$ cat config.mk
export PLATFORM = asap7
export DESIGN_NAME = wbu_fifo_drain_flat
export DESIGN_NICKNAME = d
export VERILOG_FILES = /design/src/rtl/wbu_fifo_drain_if.sv /design/src/rtl/wbu_fifo_drain.sv /design/src/flat_wrapper.sv
export SDC_FILE = /design/constraint.sdc
export NUM_CORES = 1
export LEC_CHECK = 0
export BUFFER_PORTS_ARGS = -buffer_cell BUFx2_ASAP7_75t_R
export CAP_MARGIN = 20
export CORE_MARGIN = 1
export CORE_UTILIZATION = 45
export CORNER = WC
export CTS_CLUSTER_SIZE = 20
export DETAILED_ROUTE_END_ITERATION = 10
export PLACE_DENSITY = 0.67
export RECOVER_POWER = 100
export SYNTH_ARGS = -nofsm -noshare
export SYNTH_HDL_FRONTEND = slang
export SYNTH_SLANG_ARGS = --single-unit
export TNS_END_PERCENT = 1
$ cat constraint.sdc
# times in ps, capacitances in fF
create_clock -name i_clk -period 570 [get_ports i_clk]
set_input_delay 114 -clock i_clk [delete_from_list [all_inputs] [get_ports i_clk]]
set_output_delay 114 -clock i_clk [all_outputs]
set_load 2 [all_outputs]
$ cat src/rtl/wbu_fifo_drain_if.sv
// wbu_fifo_drain_if: FIFO read port plus transmitter byte handshake for the
// wbubus return-path drain. master = the drain block, slave = FIFO/transmitter side.
interface wbu_fifo_drain_if;
    logic        i_empty_n;
    logic [35:0] i_data;
    logic        o_rd;
    logic        o_tx_stb;
    logic [7:0]  o_tx_data;
    logic        i_tx_busy;
    logic        o_busy;

    modport master (
        input  i_empty_n, i_data, i_tx_busy,
        output o_rd, o_tx_stb, o_tx_data, o_busy
    );

    modport slave (
        output i_empty_n, i_data, i_tx_busy,
        input  o_rd, o_tx_stb, o_tx_data, o_busy
    );
endinterface

$ cat src/rtl/wbu_fifo_drain.sv
// wbu_fifo_drain: pops 36-bit codewords from the return FIFO and sends each as
// six printable characters (6 bits each, MSB first) followed by an EOL byte.
// Optional idle keep-alive: define WBU_IDLE_EN to emit IDLE_WORD after 2^LGIDLE-1
// empty IDLE cycles.
module wbu_fifo_drain #(
    parameter int          LGIDLE    = 20,
    parameter logic [7:0]  EOL       = 8'h0a,
    parameter logic [35:0] IDLE_WORD = 36'h0
) (
    input  logic              i_clk,
    input  logic              i_reset_n,
    wbu_fifo_drain_if.master  bus
);

    typedef enum logic [1:0] {S_IDLE, S_SEND, S_EOL} state_t;

    state_t      state, state_nx;
    logic [35:0] sreg, sreg_nx;
    logic [2:0]  idx, idx_nx;
    logic        stb_nx;
    logic [7:0]  data_nx;
    logic        busy_nx;
    logic        accept;
    logic        start;
    logic [35:0] start_word;

    // 6-bit value to printable character; bit 7 is always zero
    function automatic logic [7:0] enc(input logic [5:0] v);
        logic [7:0] w;
        w = {2'b00, v};
        if (v < 6'd10)      return 8'h30 + w;
        else if (v < 6'd36) return 8'h37 + w;
        else if (v < 6'd62) return 8'h3D + w;
        else if (v == 6'd62) return 8'h40;
        else                return 8'h25;
    endfunction

    // Only pop in IDLE and never while reset is held
    assign bus.o_rd   = i_reset_n && (state == S_IDLE) && bus.i_empty_n;
    assign accept     = bus.o_tx_stb && !bus.i_tx_busy;
    // A timeout only starts when o_rd is low, so the mux never hides a real word
    assign start_word = bus.o_rd ? bus.i_data : IDLE_WORD;

`ifdef WBU_IDLE_EN
    logic [LGIDLE-1:0] idle_cnt, idle_cnt_nx;
    logic              timeout;

    assign timeout = (state == S_IDLE) && !bus.i_empty_n && (&idle_cnt);
    assign start   = bus.o_rd || timeout;

    // Idle counter: runs only while IDLE and empty, clears on any start or outside IDLE
    always_comb begin
        idle_cnt_nx = idle_cnt;
        if (state != S_IDLE || bus.o_rd || timeout)
            idle_cnt_nx = '0;
        else if (!bus.i_empty_n)
            idle_cnt_nx = idle_cnt + 1'b1;
    end

    // Idle counter register
    always_ff @(posedge i_clk) begin
        if (!i_reset_n) idle_cnt <= '0;
        else            idle_cnt <= idle_cnt_nx;
    end
`else
    assign start = bus.o_rd;
`endif

    // Next-state and next-output logic
    always_comb begin
        state_nx = state;
        sreg_nx  = sreg;
        idx_nx   = idx;
        stb_nx   = bus.o_tx_stb;
        data_nx  = bus.o_tx_data;
        case (state)
            S_IDLE: begin
                if (start) begin
                    sreg_nx  = start_word;
                    idx_nx   = 3'd0;
                    stb_nx   = 1'b1;
                    data_nx  = enc(start_word[35:30]);
                    state_nx = S_SEND;
                end
            end
            S_SEND: begin
                if (accept) begin
                    if (idx != 3'd5) begin
                        sreg_nx = sreg << 6;
                        idx_nx  = idx + 3'd1;
                        data_nx = enc(sreg[29:24]);
                    end else begin
                        data_nx  = EOL;
                        state_nx = S_EOL;
                    end
                end
            end
            S_EOL: begin
                if (accept) begin
                    stb_nx   = 1'b0;
                    state_nx = S_IDLE;
                end
            end
            default: state_nx = S_IDLE;
        endcase
        busy_nx = (state_nx != S_IDLE);
    end

    // Control and output registers; a partially sent word is dropped on reset
    always_ff @(posedge i_clk) begin
        if (!i_reset_n) begin
            state         <= S_IDLE;
            idx           <= 3'd0;
            bus.o_tx_stb  <= 1'b0;
            bus.o_tx_data <= 8'h00;
            bus.o_busy    <= 1'b0;
        end else begin
            state         <= state_nx;
            idx           <= idx_nx;
            bus.o_tx_stb  <= stb_nx;
            bus.o_tx_data <= data_nx;
            bus.o_busy    <= busy_nx;
        end
    end

    // Codeword shift register; contents are don't-care until the next capture
    always_ff @(posedge i_clk) begin
        sreg <= sreg_nx;
    end

endmodule
$ cat src/flat_wrapper.sv
// flat-port wrapper written by rule: the top's interface ports become plain ports
module wbu_fifo_drain_flat 
#(
    parameter int          LGIDLE    = 20,
    parameter logic [7:0]  EOL       = 8'h0a,
    parameter logic [35:0] IDLE_WORD = 36'h0
)
  (i_clk, i_reset_n, bus_i_empty_n, bus_i_data, bus_i_tx_busy, bus_o_rd, bus_o_tx_stb, bus_o_tx_data, bus_o_busy);
  wbu_fifo_drain_if bus_i ();
  input  logic i_clk;
  input  logic i_reset_n;
  input wire logic [$bits(bus_i.i_empty_n)-1:0] bus_i_empty_n;
  input wire logic [$bits(bus_i.i_data)-1:0] bus_i_data;
  input wire logic [$bits(bus_i.i_tx_busy)-1:0] bus_i_tx_busy;
  output wire logic [$bits(bus_i.o_rd)-1:0] bus_o_rd;
  output wire logic [$bits(bus_i.o_tx_stb)-1:0] bus_o_tx_stb;
  output wire logic [$bits(bus_i.o_tx_data)-1:0] bus_o_tx_data;
  output wire logic [$bits(bus_i.o_busy)-1:0] bus_o_busy;
  assign bus_i.i_empty_n = bus_i_empty_n;
  assign bus_i.i_data = bus_i_data;
  assign bus_i.i_tx_busy = bus_i_tx_busy;
  assign bus_o_rd = bus_i.o_rd;
  assign bus_o_tx_stb = bus_i.o_tx_stb;
  assign bus_o_tx_data = bus_i.o_tx_data;
  assign bus_o_busy = bus_i.o_busy;
  wbu_fifo_drain #(.LGIDLE(LGIDLE), .EOL(EOL), .IDLE_WORD(IDLE_WORD)) u_core (.i_clk(i_clk), .i_reset_n(i_reset_n), .bus(bus_i));
endmodule
==> flow_metrics.py, run 1 <==
metrics = {
    "layout": {
        "fin_nets": 383,
        "fin_cells": 412,
        "multi_input_area_um2": 21.8,
        "areaGrowthSynthToFinish_pct": 8.97,
        "regArea_um2": 12.8,
        "num_antenna_cells": 0,
        "fillers": 462,
        "drive_gt1_share_pct": 34.9,
        "stdcell_area_um2": 43.2,
    },
    "yosys": {
        "async_flop_share_pct": 0,
        "ys_ff_latch": 44,
        "yosysTopAreaCell": "DFFHQNx1",
        "synthAdderAreaFrac_pct": 0,
        "synth_cells": 318,
        "synth_fp_nets": 358,
        "ys_top_cells_by_count": "AO21x1, DFFHQNx1, INVx1",
        "synth.area.top_cells": "DFFHQNx1, AO21x1, OAI22x1, OA21x2, INVx1",
        "synth_comb_area_leader": "compound AO/OA/AOI/OAI gates",
        "synth-seq-area-share_pct": 32.4,
        "syn_avg_cell_area_um2": 0.125,
        "synth-xor-area-share_pct": 3.27,
        "synth-compound-area-share_pct": 34.7,
        "synth_top_flop_cell": "DFFHQNx1",
        "netlist.area_leader.share_pct": 32.4,
        "synthSimpleGateAreaFrac_pct": 17.1,
        "yosys_warnings": 1,
        "netlist_area_um2": 39.7,
        "yosysUniqueCellTypes": 37,
    },
    "sta": {
        "period_needed_ps": 540,
        "fin_crit_sh_pct": 94.8,
        "slew_viol_final": 0,
        "finalClockSkew_ps": 10.1,
        "slew_headroom_pct": 3.17,
        "rsz0062_at_grt": "no",
        "tightest_slew_ps": 310,
        "tns_ps": 0,
        "clock.fmax_mhz": 1850,
        "final_hold_viol_count": 0,
        "holdWs_ps": 47.1,
        "finalSetupViolCount": 0,
    },
    "route": {
        "drc": 0,
        "wl_per_cell_um": 1.80,
        "vias_per_cell": 7.09,
        "ant_nets": 0,
        "first_pass_iters": 4,
        "routed_wl_um": 742,
        "routed-via-count": 2920,
        "drtIter0Drc": 99,
    },
    "setup_path": {
        "crit_type": "flip-flop to output port",
        "crit_required_ps": 456,
        "cp_slowest_stage_delay_ps": 128,
        "reg2regPathDepth": 6,
        "startpoint_type": "flip-flop",
        "rrSetupSlack_ps": 72,
        "crit_buf_inv": 2,
        "crit_cells": 3,
        "cpLargestDelayFamily": "flip-flops",
        "arrival_ps": 426,
        "slowest_stage": "DFFHQNx1",
        "r2r-end": "u_core.sreg[17]",
        "critPathMaxFanout": 27,
        "r2r_start": "u_core.state[0]",
        "worstPathCellList": "AND4x2, BUFx5, BUFx2",
        "end_kind": "output port",
    },
    "clock_tree": {
        "cts.sinks": 44,
        "cts_setup_buffers": 0,
        "insertion_delay_ps": 86,
        "cts_hold_buf": 0,
        "clkSlewWorstSetupHoldPaths_ps": 71,
        "htree_levels": 2,
        "clockBufferDepth": 2,
        "cts_tree": "done",
        "cts_resized": 0,
        "cts_made_buffers": 5,
        "cts.root.buffer_cell": "BUFx2",
    },
    "floorplanning": {
        "die_h_um": 11.4,
        "num_io_pins": 51,
        "fp-row-count": 34,
        "coreArea_um2": 85.8,
        "start_util_pct": 46.2,
        "die_w_um": 11.4,
        "fp.dieArea_um2": 130,
    },
    "min_path": {
        "hold_depth": 2,
        "holdPathEnd": "u_core.sreg[12]",
        "hp-class": "primary input to flip-flop",
        "hp-start": "bus_i_data[12]",
    },
    "global_routing": {
        "grt.overflow.total": 0,
        "grt_max_degree": 28,
        "grt_pass1_wl_um": 1200,
        "track_usage_pct": 7.17,
        "grt_pass1_vias": 2783,
    },
    "power_and_ir_drop": {
        "ir_drop_v": 0.00187,
        "power_density_mw_per_mm2": 5230,
        "leakage_nw": 469,
    },
    "placement": {
        "portBuffers": 49,
        "gp_congestion": 0.547,
        "dpl_cell_area_um2": 42.3,
        "post-dp-hpwl_um": 551,
        "place_inst": 404,
    },
    "flow_run": {
        "cap_violations": 0,
    },
    "status": {
        "status": "finished, final reports clean",
    },
}
cell usage in the layout (no fill, tap or decap), drive strengths merged, types with 2 or more instances in the layout:
cell	n
AO21	44
OR2	8
DFFHQN	44
AO32	10
AND3	8
OR3	9
INV	36
OAI21	5
NOR2	7
NAND2	15
XNOR2	8
AND5	2
OR4	5
AND2	10
AND4	4
AO221	7
OA211	9
OR5	2
AOI21	6
OAI22	19
BUF	61
OA21	19
layout make-up:
class / count / area share [%]
flip-flops and latches: 44 / 29.7
clock buffers: 6 / 1.86
well taps: 68 / 4.59
clock inverters: 2 / 0.439
multi-input cells: 202 / 50.4
inverters: 34 / 3.44
tie cells: 1 / 0.101
repair buffers: 55 / 9.48
registers in the layout, indices dropped and copies added (netlist names):
name / count
u_core.sreg: 30
u_core.bus.o_tx_data: 7
u_core.idx: 3
u_core.state: 2
u_core.bus.o_busy: 1
u_core.bus.o_tx_stb: 1
kinds of logic (layout without fill, tap and decap cells):
logic type	after synthesis	count (layout)
AOI/OAI and AO/OA	123	123
and+or+nand+nor	71	71
other	1	1
xor gates and xnor gates	8	8
buffers and inverters	71	97
DFF	44	44
worst register-to-register path, stage by stage, from the launching register on:
cell and delay [ps]:
DFFHQNx1 108, INVx1 41, AND2x2 59, AND2x2 55, NAND2x1 146, OAI22x1 50
AO21x1 42
per-layer routing:
layer  track usage, %  wire length [µm]
M7                  0                 0
M2               16.5               299
M4               2.36                54
M3               13.9               350
M5               2.19                38
M6                  0                 0
metrics by stage:
step | utilization, % | power, mW | setup WS [ps]
floorplan | - | 0.176 | 139
global placement | 49.3 | 0.180 | 99.1
detailed placement | 49.3 | 0.181 | 96.8
CTS | 50.5 | 0.227 | 31.5
global route | 50.4 | 0.233 | 13.9
finish | 50.4 | 0.226 | 29.9
worst max-delay path by stage:
stage                    start                      end  slack [ps]
6_report       u_core.state[1]                 bus_o_rd          30
3_3_place_gp         i_reset_n                 bus_o_rd          99
5_1_grt        u_core.state[1]                 bus_o_rd          14
3_5_place_dp         i_reset_n                 bus_o_rd          97
4_1_cts        u_core.state[1]                 bus_o_rd          31
2_1_floorplan   bus_i_data[33]  u_core.bus.o_tx_data[5]         139
power by group:
group	switching, mW	internal [mW]	total (mW)
clock	0.0253	0.0226	0.0479
combinational	0.0328	0.0403	0.0735
sequential	0.0140	0.0903	0.104
(Power assumes the default switching activity.)
==> run 2: changes to the inputs <==
Settings changed: ABC_AREA set to 1.
==> run 2 against run 1 <==
Net effect:
- hold slack lost 0.98 ps
- cell area up 3.5%
- sequential share of layout area decreased by 0.96 points
- critical path depth rose by 1
- die area down 1.1%
- largest power group unchanged
- highest routed layer unchanged
==> flow_metrics.py, run 2 <==
metrics = {
    "floorplanning": {
        "die_w_um": 11.3,
        "fp-row-count": 34,
        "num_io_pins": 51,
        "start_util_pct": 45.9,
        "die_h_um": 11.3,
        "fp.dieArea_um2": 128,
        "coreArea_um2": 85.3,
    },
    "route": {
        "routed-via-count": 2701,
        "drtIter0Drc": 76,
        "wl_m3_um": 309,
        "vias_per_cell": 6.21,
        "drc": 0,
        "routed_wl_um": 669,
        "first_pass_iters": 4,
        "ant_nets": 0,
        "wl_per_cell_um": 1.54,
        "wl_m4_um": 47,
        "m2Wirelength_um": 283,
    },
    "global_routing": {
        "grt_pass1_wl_um": 1120,
        "track_usage_pct": 6.78,
        "grt_max_degree": 33,
        "grt_pass1_vias": 2620,
        "grt.overflow.total": 0,
    },
    "layout": {
        "areaGrowthSynthToFinish_pct": 14.3,
        "drive_gt1_share_pct": 33.2,
        "regMostFlops": "u_core.sreg",
        "largest_reg_flops": 30,
        "reg_top3": "u_core.sreg: 30 flops, u_core.bus.o_tx_data: 7 flops, u_core.idx: 3 flops",
        "num_antenna_cells": 0,
        "layout_common_cells": "BUFx2, INVx1, NOR2x1, DFFHQNx1",
        "stdcell_area_um2": 44.7,
        "fin_nets": 406,
        "final_common_cell": "BUFx2",
    },
    "yosys": {
        "syn_avg_cell_area_um2": 0.123,
        "yosys_warnings": 1,
        "synth-seq-area-share_pct": 32.8,
        "ys_ff_latch": 44,
        "yosysTopAreaCell": "DFFHQNx1",
        "yosysMostFrequentCell": "INVx1",
        "yosysUniqueCellTypes": 31,
        "synth_top_flop_cell": "DFFHQNx1",
        "async_flop_share_pct": 0,
        "synth_cells": 319,
        "netlist_area_um2": 39.1,
        "synth.area.top_cells": "DFFHQNx1, NOR2x1, AOI21x1, INVx1, OAI21x1",
        "netlist.area_leader.share_pct": 32.8,
        "synth_fp_nets": 359,
        "ys_top_cells_by_count": "INVx1, DFFHQNx1, NOR2x1",
    },
    "sta": {
        "period_needed_ps": 536,
        "finalClockSkew_ps": 10.9,
        "slew_headroom_pct": 47.7,
        "slew_viol_final": 0,
        "tns_ps": 0,
        "rsz0062_at_grt": "no",
        "final_hold_viol_count": 0,
        "clock.fmax_mhz": 1870,
        "fin_crit_sh_pct": 94.1,
        "finalSetupViolCount": 0,
        "tightest_slew_ps": 167,
    },
    "clock_tree": {
        "insertion_delay_ps": 87,
        "htree_levels": 2,
        "cts_made_buffers": 5,
        "cts.sinks": 44,
        "cts_hold_buf": 0,
        "cts.root.buffer_cell": "BUFx2",
        "cts_tree": "done",
        "clockBufferDepth": 2,
        "clkSlewWorstSetupHoldPaths_ps": 72,
    },
    "power_and_ir_drop": {
        "total_power_uw": 238,
        "clkPwrFrac_pct": 20.0,
        "combPwrFrac_pct": 35.5,
        "p_switching_uw": 78.4,
        "p_sw_share_pct": 32.9,
        "leakage_nw": 493,
        "seqPwrFrac_pct": 44.4,
        "power.internal_uw": 159,
        "power_density_mw_per_mm2": 5320,
        "ir_drop_v": 0.00162,
    },
    "setup_path": {
        "arrival_ps": 422,
        "cpLargestDelayFamily": "buffers and inverters",
        "end_kind": "output port",
        "cp_slowest_stage_delay_ps": 115,
        "r2r_start": "u_core.state[1]",
        "critPathMaxFanout": 32,
        "crit_required_ps": 456,
        "cp-startpoint": "u_core.state[1]",
        "startpoint_type": "flip-flop",
        "worstPathCellList": "NAND2x2, NOR2x2, BUFx3, BUFx2",
        "slowest_stage": "DFFHQNx2",
        "crit_buf_inv": 2,
        "crit_type": "flip-flop to output port",
    },
    "placement": {
        "portBuffers": 49,
        "dpl_cell_area_um2": 43.7,
        "gp_congestion": 0.518,
        "post-dp-hpwl_um": 539,
    },
    "status": {
        "status": "finished, final reports clean",
    },
    "min_path": {
        "hp-class": "primary input to flip-flop",
        "hp-start": "bus_i_data[4]",
    },
    "flow_run": {
        "cap_violations": 0,
    },
}
## run 2: cell types whose count changed after synthesis, sizes merged, moves of 8 or more
cell   change
OAI22     -19
INV       +25
AO21      -24
OR2        -8
NOR2      +40
AO221     +12
BUF       -23
OAI21     +12
AOI21     +14
OA21      -10
## run 2: through the flow
step | util (%) | std cells | hold slack (ps) | setup slack (ps)
final | 52.4 | 435 | 46.1 | 33.9
after global routing | 52.4 | 435 | 38.8 | 15.1
after CTS | 52.4 | 433 | 45.5 | 4.81
after detailed placement | 51.2 | 425 | 95.2 | 47.6
after global placement | 51.2 | 425 | 94.3 | 52.8
after floorplan | - | 319 | 91.2 | 139
## run 2: path summary, 6_finish.rpt
check	depth (start not counted)	slack (ps)	endpoint
worst max-delay path	4	34	bus_o_rd
worst min-delay path	2	46	u_core.sreg[4]
worst max register to register	9	36	u_core.sreg[20]
worst min register to register	2	91	u_core.sreg[8]
## run 2: logic make-up (layout without fill, tap and decap cells)
logic type	Yosys count	count (layout)	synth area share [%]
flops	44	44	32.8
compound gates	102	102	31.1
other cells	1	1	0.112
simple gates	93	93	23.3
buf+inv	73	121	10.2
xor+xnor	6	6	2.46
## run 2: worst reg2reg max path, delay by kind of cell (launching register included)
kind	cells	stage delay [ps]
buffers and inverters	4	178
and+or+nand+nor	4	186
DFF	1	115
AOI/OAI and AO/OA	1	56
## run 2: routing by layer
layer	share of wire [%]	up-vias	GRT usage, %
M7	0	-	0
M6	0	0	0
M5	4.3	0	1.77
M4	7.0	31	2.86
M3	46	101	12.6
M2	42	1425	16.0
M1	-	1144	-
## run 2: layout make-up
class | count | area (µm²)
fill | 502 | 40.5
multi-input combinational | 201 | 22.2
sequential | 44 | 12.8
timing repair buffer | 54 | 3.95
inverter | 59 | 2.71
tap | 68 | 1.98
clock buffer | 6 | 0.802
clock inverter | 2 | 0.190
tie | 1 | 0.0437
## run 2: power groups by stage
stage	combinational [mW]	sequential (mW)	clock (mW)
floorplan	0.0773	0.105	0
global placement	0.0841	0.109	0
detailed placement	0.0847	0.109	0
CTS	0.0851	0.106	0.0485
global route	0.0900	0.107	0.0505
finish	0.0846	0.106	0.0477
## run 2: what timing repair did
item                                    4_1_cts  5_1_grt
cloned                                        0        0
pin swaps                                     0        0
resized for setup                             2        0
setup buffers                                 0        2
endpoints found under the setup margin        1        1
==> run 3: changes to the inputs <==
--- a/constraint.sdc
+++ b/constraint.sdc
@@ -3,3 +3,3 @@
 set_input_delay 114 -clock i_clk [delete_from_list [all_inputs] [get_ports i_clk]]
 set_output_delay 114 -clock i_clk [all_outputs]
-set_load 2 [all_outputs]
+set_load 0.5 [all_outputs]
==> run 3 against run 2 <==
Net effect:
- total power shrank 5.8%
- register-to-register slack lost 8 ps
- fmax shrank 1.1%
- cell area shrank 1.2%
- largest power group unchanged
- highest routed layer unchanged
==> flow_metrics.py, run 3 (same netlist as run 2, synthesis figures left out) <==
metrics = {
    "sta": {
        "fin_crit_sh_pct": 95.1,
        "slew_headroom_pct": 43.9,
        "period_needed_ps": 542,
        "slew_viol_final": 0,
        "rsz0062_at_grt": "no",
        "holdWs_ps": 47.9,
        "finalClockSkew_ps": 9.24,
        "tightest_slew_ps": 179,
        "final_hold_viol_count": 0,
        "clock.fmax_mhz": 1840,
        "finalSetupViolCount": 0,
        "tns_ps": 0,
    },
    "route": {
        "routed_wl_um": 683,
        "drtIter0Drc": 63,
        "ant_nets": 0,
        "first_pass_iters": 4,
        "vias_per_cell": 6.19,
        "drc": 0,
        "routed-via-count": 2692,
        "wl_per_cell_um": 1.57,
    },
    "setup_path": {
        "critPathMaxFanout": 21,
        "startpoint_type": "flip-flop",
        "end_kind": "flip-flop",
        "arrival_ps": 606,
        "crit_type": "flip-flop to flip-flop",
        "crit_required_ps": 634,
    },
    "clock_tree": {
        "cts.sinks": 44,
        "insertion_delay_ps": 84,
        "cts_hold_buf": 0,
        "clockBufferDepth": 2,
        "cts_made_buffers": 5,
        "htree_levels": 2,
        "clkSlewWorstSetupHoldPaths_ps": 71,
        "cts_tree": "done",
        "cts.root.buffer_cell": "BUFx2",
    },
    "layout": {
        "final_common_cell": "BUFx2",
        "areaGrowthSynthToFinish_pct": 12.9,
        "reg_top3": "u_core.sreg: 30 flops, u_core.bus.o_tx_data: 7 flops, u_core.idx: 3 flops",
        "layout_common_cells": "BUFx2, INVx1, NOR2x1",
        "fin_cells": 435,
        "largest_reg_flops": 30,
        "num_antenna_cells": 0,
        "stdcell_area_um2": 44.2,
        "drive_gt1_share_pct": 32.7,
        "fin_nets": 406,
        "regMostFlops": "u_core.sreg",
    },
    "floorplanning": {
        "fp-row-count": 34,
        "fp.dieArea_um2": 128,
        "die_w_um": 11.3,
        "coreArea_um2": 85.3,
        "num_io_pins": 51,
        "start_util_pct": 45.9,
        "die_h_um": 11.3,
    },
    "placement": {
        "dpl_cell_area_um2": 43.7,
        "gp_congestion": 0.518,
        "place_inst": 425,
        "post-dp-hpwl_um": 549,
        "portBuffers": 49,
    },
    "power_and_ir_drop": {
        "ir_drop_v": 0.00144,
        "power_density_mw_per_mm2": 5070,
        "leakage_nw": 482,
    },
    "global_routing": {
        "grt_max_degree": 33,
        "grt.overflow.total": 0,
        "track_usage_pct": 6.87,
        "grt_pass1_wl_um": 1140,
        "grt_pass1_vias": 2607,
    },
    "flow_run": {
        "cap_violations": 0,
    },
    "status": {
        "status": "finished, final reports clean",
    },
    "min_path": {
        "hp-class": "primary input to flip-flop",
    },
}
## run 3: cell types whose count changed in the layout (fill, tap and decap cells not counted), sizes merged
cell,previous run,this run
BUF,60,59
INV,61,62
## run 3: metal layers
metal / vias up / wire [µm] / global-route usage, %
M6: 0 / 0 / 0
M1: 1144 / - / -
M4: 35 / 45 / 2.57
M5: 0 / 25 / 1.70
M2: 1415 / 286 / 15.6
M7: - / 0 / 0
M3: 98 / 326 / 13.6
## run 3: cell type report
type	instances	area, µm²
clock buffer	5	0.365
clock inverter	3	0.277
fill	504	41.1
inverter	59	2.70
multi-input combinational	201	22.0
sequential	44	12.8
tap	68	1.98
tie	1	0.0437
timing repair buffer	54	3.95
## run 3: report_power, final
group          internal [mW]  switching, mW  total (mW)
sequential            0.0958        0.00984       0.106
combinational         0.0407         0.0422      0.0833
clock                0.00980         0.0252      0.0350
total                  0.146         0.0773       0.224
## run 3: final timing paths
path | startpoint | endpoint | slack [ps] | cells past startpoint
worst max-delay path | u_core.state[1] | u_core.sreg[21] | 28 | 7
worst min-delay path | bus_i_data[4] | u_core.sreg[4] | 48 | 2
worst max register to register | u_core.state[1] | u_core.sreg[21] | 28 | 7
worst min register to register | u_core.sreg[3] | u_core.sreg[9] | 92 | 2
## run 3: through the flow
step | utilization [%] | worst slack, ps | power, mW
floorplan | - | 139 | 0.182
global placement | 51.2 | 53.4 | 0.192
detailed placement | 51.2 | 46.5 | 0.193
CTS | 52.1 | 13.6 | 0.226
global route | 51.8 | 13.1 | 0.233
finish | 51.8 | 27.9 | 0.224
## run 3: critical path, cell delays in order (launching register included)
cell and delay [ps]:
DFFHQNx2 123, NAND2x2 47, NOR2x2 45, AO21x2 59
INVx2 18, NOR2x1 70, INVx2 88, AO221x2 68
## run 3: repair_timing
item                                    in CTS  in global routing
endpoints found under the setup margin       1                  1
pin swaps                                    0                  0
setup buffers                                1                  1
gates resized for setup                      2                  0
